--- src/rtl/ms_timer_sched_pkg.sv ---
// ms_timer_sched_pkg: shared types, defaults and index-width helper for the ms timer scheduler
package ms_timer_sched_pkg;
    typedef enum logic {IDLE, SWEEP} sched_state_t;
    localparam int DEF_NUM_CH = 4;
    localparam int DEF_CNT_W = 16;
    function automatic int idx_w(input int n);
        return (n <= 1) ? 1 : $clog2(n);
    endfunction
endpackage

--- src/rtl/ms_timer_chan_regs.sv ---
// ms_timer_chan_regs: per-channel countdown/active registers with start > cancel > service priority
module ms_timer_chan_regs
    import ms_timer_sched_pkg::*;
#(
    parameter int NUM_CH = DEF_NUM_CH,
    parameter int CNT_W = DEF_CNT_W,
    parameter int IW = idx_w(NUM_CH)
) (
    input  logic                    clk,
    input  logic                    rst,
    input  logic [NUM_CH-1:0]       i_start,
    input  logic [NUM_CH-1:0]       i_cancel,
    input  logic [NUM_CH*CNT_W-1:0] i_dur,
    input  logic [IW-1:0]           i_idx,
    input  logic                    i_dec_en,
    output logic [NUM_CH-1:0]       o_active,
    output logic                    o_exp_stb,
    output logic [IW-1:0]           o_exp_idx,
    output logic [NUM_CH-1:0]       o_zero_exp
);
    logic [CNT_W-1:0]  r_count [NUM_CH];
    logic [NUM_CH-1:0] r_active;
    logic              r_exp_stb;
    logic [IW-1:0]     r_exp_idx;
    logic [NUM_CH-1:0] r_zero_exp;

    always_ff @(posedge clk) begin
        if (rst) begin
            for (int i = 0; i < NUM_CH; i++) r_count[i] <= '0;
            r_active   <= '0;
            r_exp_stb  <= 1'b0;
            r_exp_idx  <= '0;
            r_zero_exp <= '0;
        end else begin
            r_exp_stb  <= 1'b0;
            r_exp_idx  <= i_idx;
            r_zero_exp <= '0;
            for (int i = 0; i < NUM_CH; i++) begin
                if (i_start[i]) begin
                    // a zero duration expires immediately instead of arming
                    r_count[i]    <= i_dur[i*CNT_W +: CNT_W];
                    r_active[i]   <= |i_dur[i*CNT_W +: CNT_W];
                    r_zero_exp[i] <= ~|i_dur[i*CNT_W +: CNT_W];
                end else if (i_cancel[i]) begin
                    r_active[i] <= 1'b0;
                end else if (i_dec_en && i_idx == IW'(i) && r_active[i]) begin
                    if (r_count[i] == CNT_W'(1)) begin
                        r_count[i]  <= '0;
                        r_active[i] <= 1'b0;
                        r_exp_stb   <= 1'b1;
                    end else begin
                        r_count[i] <= r_count[i] - CNT_W'(1);
                    end
                end
            end
        end
    end

    assign o_active   = r_active;
    assign o_exp_stb  = r_exp_stb;
    assign o_exp_idx  = r_exp_idx;
    assign o_zero_exp = r_zero_exp;
endmodule

--- src/rtl/ms_timer_scheduler.sv ---
// ms_timer_scheduler: multi-channel ms timeout service sharing one decrement unit swept on each 1 ms tick
module ms_timer_scheduler
    import ms_timer_sched_pkg::*;
#(
    parameter int NUM_CH = DEF_NUM_CH,
    parameter int CNT_W = DEF_CNT_W
) (
    input  logic                    clk,
    input  logic                    rst,
    input  logic                    tick_1ms,
    input  logic [NUM_CH-1:0]       start,
    input  logic [NUM_CH-1:0]       cancel,
    input  logic [NUM_CH*CNT_W-1:0] dur_ms,
    output logic [NUM_CH-1:0]       busy,
    output logic [NUM_CH-1:0]       expired,
    output logic                    sweeping,
    output logic                    overrun
);
    localparam int IW = idx_w(NUM_CH);

    sched_state_t      r_state;
    logic [IW-1:0]     r_idx;
    logic              r_pend;
    logic              r_ovr;
    logic              w_exp_stb;
    logic [IW-1:0]     w_exp_idx;
    logic [NUM_CH-1:0] w_zero_exp;
    logic [NUM_CH-1:0] w_exp_dec;

    always_ff @(posedge clk) begin
        if (rst) begin
            r_state <= IDLE;
            r_idx   <= '0;
            r_pend  <= 1'b0;
            r_ovr   <= 1'b0;
        end else begin
            if (tick_1ms && r_pend) r_ovr <= 1'b1;
            case (r_state)
                IDLE: if (tick_1ms || r_pend) begin
                    r_state <= SWEEP;
                    r_idx   <= '0;
                    r_pend  <= 1'b0;
                end
                SWEEP: if (r_idx == IW'(NUM_CH - 1)) begin
                    // a pending tick restarts the sweep back-to-back; a fresh one becomes pending
                    r_state <= r_pend ? SWEEP : IDLE;
                    r_idx   <= '0;
                    r_pend  <= tick_1ms;
                end else begin
                    r_idx <= r_idx + IW'(1);
                    if (tick_1ms) r_pend <= 1'b1;
                end
            endcase
        end
    end

    ms_timer_chan_regs #(.NUM_CH(NUM_CH), .CNT_W(CNT_W), .IW(IW)) u_regs (
        .clk       (clk),
        .rst       (rst),
        .i_start   (start),
        .i_cancel  (cancel),
        .i_dur     (dur_ms),
        .i_idx     (r_idx),
        .i_dec_en  (r_state == SWEEP),
        .o_active  (busy),
        .o_exp_stb (w_exp_stb),
        .o_exp_idx (w_exp_idx),
        .o_zero_exp(w_zero_exp)
    );

    always_comb begin
        w_exp_dec = '0;
        if (w_exp_stb) w_exp_dec[w_exp_idx] = 1'b1;
    end

    assign expired  = w_exp_dec | w_zero_exp;
    assign sweeping = (r_state == SWEEP);
    assign overrun  = r_ovr;
endmodule

--- config.mk ---
export PLATFORM = asap7
export DESIGN_NAME = ms_timer_scheduler
export DESIGN_NICKNAME = d
export VERILOG_FILES = /design/src/rtl/ms_timer_sched_pkg.sv /design/src/rtl/ms_timer_chan_regs.sv /design/src/rtl/ms_timer_scheduler.sv
export SDC_FILE = /design/constraint.sdc
export NUM_CORES = 1
export LEC_CHECK = 0
export BUFFER_PORTS_ARGS = -buffer_cell BUFx2_ASAP7_75t_R
export CAP_MARGIN = 20
export CORE_MARGIN = 1.5
export CORE_UTILIZATION = 40
export CORNER = BC
export CTS_BUF_LIST = BUFx16f_ASAP7_75t_R
export DETAILED_ROUTE_END_ITERATION = 10
export GPL_ROUTABILITY_DRIVEN = 0
export PLACE_DENSITY_LB_ADDON = 0.1
export SLEW_MARGIN = 25
export SYNTH_ARGS = -nofsm -noshare
export SYNTH_HDL_FRONTEND = slang
export SYNTH_HIERARCHICAL = 1
export SYNTH_MINIMUM_KEEP_SIZE = 0
export SYNTH_SLANG_ARGS = --single-unit
--- constraint.sdc ---
# times in ps, capacitances in fF
create_clock -name clk -period 340 [get_ports clk]
set_input_delay 68 -clock clk [delete_from_list [all_inputs] [get_ports clk]]
set_output_delay 68 -clock clk [all_outputs]
set_load 2 [all_outputs]
; Yosys cells after proc, flatten, opt, wreduce, memory -nomap -nowiden
; Memories as Yosys holds them, arrays and structs flattened.
; Cells that the tools add are included.
[classes]
eq_ne = 9
order_cmp = 2
addsub = 5
bitwise_logic = 18
muxes = 116
n_reduce_logical = 37
[op_table]
columns = op, count
row1 = $mux W16, 12
row2 = $mux W1, 97
row3 = $eq A16 B1 Y1 const B, 4
row4 = $reduce_or A16 Y1, 4
row5 = $sub A16 B1 Y16 const B, 4
row6 = $reduce_bool A3 Y1, 8
row7 = $or A1 B1 Y1, 12
row8 = $logic_and A1 B1 Y1, 10
row9 = $reduce_and A2 Y1, 5
row10 = $reduce_or A2 Y1, 4
row11 = $not A1 Y1, 5
row12 = $eq A2 B2 Y1 const B, 2
row13 = $logic_not A1 Y1, 4
row14 = $mux W2, 2
row15 = $mux W4, 1
row16 = $or A4 B4 Y4, 1
row17 = $pmux W1 S2, 2
row18 = $pmux W2 S2, 1
row19 = $lt A2 B3 Y1 const B, 1
row20 = $ne A3 B2 Y1 const B, 1
row21 = $add A2 B1 Y2 const B, 1
row22 = $demux W1 S2, 1
row23 = $eq A2 B1 Y1 const B, 1
row24 = $ge A2 B1 Y1 const B, 1
row25 = other kinds (3), 3
[word_totals]
elab_cells = 202
mem_bits_rw = 64
register_bits = 16
out_inout_bits = 10
n_memories = 1
[memory_table]
columns = memory, depth, word_bits, rd, rd_ports_with_merged_regs, write_ports, line_no
row1 = u_regs.r_count, 4, 16, 4, 0, 4, ms_timer_chan_regs.sv:21  ; logic [CNT_W-1:0] r_count [NUM_CH];

; Logic depth before layout (Yosys ltp)
[depth]
ltp_word = 18
depth_mapped = 8

; Modules after synthesis
; The synthesis kept the hierarchy.
[by_module_without_submodules]
columns = mod, cells_per_inst, area_per_inst_um2, n_inst
row1 = ms_timer_chan_regs, 566, 70.363, 1
row2 = ms_timer_scheduler, 33, 3.907, 1

; Worst setup path after synthesis
; Ideal clock, no wire load.
[synth_timing]
kind = input -> register
from = input port start[0]
to = memory u_regs/r_count[0][6] (netlist name)
slack_ps = 98.5
setup_time_ps = 15.1
arrival_time_ps = 226.4
required_time_ps = 324.9
path_stages = 7
cell_sequence = BUFx6f -> OR3x1 -> OR5x2 -> AOI21x1 -> BUFx6f -> AO221x1 -> OA21x2
[synth_rtl]
columns = element, line_no
row1 = "start, declared", ms_timer_scheduler.sv:11  ; input logic [NUM_CH-1:0] start,
row2 = "end, declared", ms_timer_chan_regs.sv:21

==> summary.txt <==
Die
  • DIE HEIGHT: 16.63 µm
  • Die W: 16.63 µm
  • Initial Utilization: 0.4043
  • Io pins: 85
  • Core area: 183.7 µm²
  • Site row count: 50
  • Die area: 276.4 µm²

Synth
  • Top FF cell, synth: DFFHQNx1
  • Post-synth top area share: 0.3141
  • Yosys Warn Count: 33
  • Synth top cells by count: DFFHQNx1, AO21x1, INVx1, NOR2x1, OA21x2
  • Count leader, synth: DFFHQNx1
  • Ys async rst share: 0
  • Register area share after synthesis: 0.3141
  • Top post-synthesis cells by area: DFFHQNx1, XNOR2x2, AO21x1
  • Leading area contributor after synthesis: DFFHQNx1
  • Synth Instances: 599
  • Area of the mapped netlist: 74.27 µm²
  • Syn_nets: 674
  • Syn Area/Cell: 0.1240 µm²
  • Register bit total from synthesis: 80
  • Synth cell types: 34

Clock tree
  • Clk buf depth: 2
  • CTS resizes: 0
  • Clock sink total: 80
  • Root Driver: BUFx16f
  • Cts hold-fix bufs: 0
  • Clock Latency Late Sink: 38 ps
  • Clk pin slew, worst setup/hold paths: 9 ps
  • Postcts setup bufs: 0
  • CTS Buf Count: 9
  • Htree depth: 3
  • CTS tree: done

Timing
  • Max-slew headroom: 0.7507
  • Fin crit period: 261.3 ps
  • Fin. Hold Viols: 0
  • Worst-Margin Slew: 79.78 ps
  • Post-route clock period utilization: 0.7685
  • Final TNS setup: 0 ps
  • Hold slack: 46.62 ps
  • Fin. max-slew vios: 0
  • # setup viols final: 0
  • Fin Clk Skew: 2.848 ps
  • RSZ-0062 raised after global routing: false
  • Max frequency: 3.827 GHz

GRT
  • Global-route wire length before repair: 2765 µm
  • Overflow after GRT: 0
  • Tot GR Track Use: 0.07534
  • Largest net degree at the start of global routing: 36
  • Vias in the first global route: 5601

Detailed routing
  • Routed len/inst: 2.258 µm
  • WL M2: 707 µm
  • Initial drt markers: 206
  • Vias after detailed routing: 5972
  • M3 wire length: 842 µm
  • Final ANT Viol Nets: 0
  • WL M4: 121 µm
  • Vias per cell: 7.736
  • DR pass1 iterations: 4
  • # DRC: 0
  • Final wirelength: 1743 µm

Finish
  • Share of cells above drive strength 1: 0.3259
  • Sequential Area: 23.33 µm²
  • Number of fill cells: 968
  • Final nets: 743
  • Multi-input gate area: 45.77 µm²
  • # diodes: 0
  • Design Area, Final: 84.55 µm²
  • Final core utilization: 0.4602
  • Syn-to-layout area delta: 13.84%

Placement
  • Placed instance area: 81.37 µm²
  • Dpl hpwl: 1291 µm
  • IO Port Bufs: 84

Worst setup path
  • Worst path required time: 366 ps
  • Reg2reg end: u_regs/r_count[3][0]
  • Worst-path fanout max: 15
  • Setup crit end: u_regs/r_count[0][8]
  • CP Class: input port to flop
  • Critical path origin: rst
  • Worst R2R Setup Slack: 94 ps
  • Reg2reg start: r_idx[0]
  • Reg2reg path depth: 7
  • Critical path arrival: 287 ps
  • Crit end category: flop
  • Crit start category: input port

Power and ir drop
  • Pleak: 52.03 nW
  • Maximum vdd drop: 3.331 mV
  • PD cells: 12220 mW/mm²

Min path
  • Hold WC Path Type: flop to flop
  • Hold path depth: 2

Status
  • Status: completed

Run
  • MaxCap Viol Count: 0
layout by cell type (no fill, tap or decap), types with 2 or more instances in the layout:
cell	synthesis	final
OR5x1	10	10
OAI21x1	8	8
OR3x1	11	11
BUFx3	3	5
AO22x1	10	10
INVx1	56	60
OR2x2	5	5
AO221x1	18	18
AND3x1	33	33
BUFx16f	0	9
DFFHQNx1	80	80
AND5x1	8	8
OR4x1	15	15
INVx2	2	4
NAND3x1	5	5
OR4x2	2	2
NOR2x1	49	49
AO21x1	57	57
AND2x2	29	29
NAND2x1	16	16
AO32x1	32	32
NOR3x1	3	3
BUFx2	27	84
XNOR2x2	33	33
OA211x2	2	2
XOR2x2	2	2
AO222x2	2	2
AOI21x1	11	11
OA21x2	34	34
AND4x1	27	27
OA22x2	4	4
worst min-delay path by stage:
stage / start / end / slack [ps]
after floorplan: u_regs/r_count[3][13] / u_regs/r_count[3][13] / 44
final: u_regs/r_count[3][13] / u_regs/r_count[3][13] / 47
after global placement: u_regs/r_count[3][13] / u_regs/r_count[3][13] / 46
after global routing: dur_ms[58] / u_regs/r_count[3][10] / 47
after CTS: dur_ms[52] / u_regs/r_count[3][4] / 46
after detailed placement: u_regs/r_count[3][13] / u_regs/r_count[3][13] / 46
worst max-delay path: stages:
cell and delay, ps:
BUFx2 25, BUFx3 34, OR5x2 59, AOI21x1 46
AO221x1 30, OA21x2 16
power by group:
group	internal, mW	switching (mW)	leakage (nW)
Clock	0.244	0.149	3.07
Combinational	0.121	0.0969	36.1
Sequential	0.386	0.0356	12.9
Total	0.751	0.282	52.0
state kept, by name, summed over array words and instances (netlist names):
name and cells:
sweeping 1, r_idx 2, u_regs/o_exp_stb 1, u_regs/r_count 64, overrun 1, u_regs/o_exp_idx 2
u_regs/o_active 4, r_pend 1, u_regs/o_zero_exp 4
through the flow:
stage	total power, mW	setup WS, ps	cells
after global routing	1.060	74.79	772
after detailed placement	0.6461	39.85	757
after CTS	1.038	83.73	772
final	1.033	78.71	772
after global placement	0.6447	40.27	757
after floorplan	0.6064	98.46	599
cell type report:
type                            count  share of cell area
Clock buffer                        9             0.03414
Clock inverter                      6            0.003449
Inverter                           59             0.03138
Multi-Input combinational cell    428              0.5413
Sequential cell                    80              0.2759
Tap cell                          100             0.03449
Timing Repair Buffer               90             0.07932
per-layer routing:
layer  part of all wire  GRT usage
M7                    0          0
M6                    0          0
M5                0.041    0.02752
M4                0.069    0.01892
M3                 0.48     0.1491
M2                 0.41     0.1702
logic make-up after synthesis:
| family | count (synthesis) | synth area share |
|---|---|---|
| buf+inv | 91 | 0.06969 |
| flops | 80 | 0.3141 |
| simple gates | 214 | 0.2766 |
| compound gates | 179 | 0.2640 |
| xor+xnor | 35 | 0.07558 |
Power figures use the tool's default switching activity.
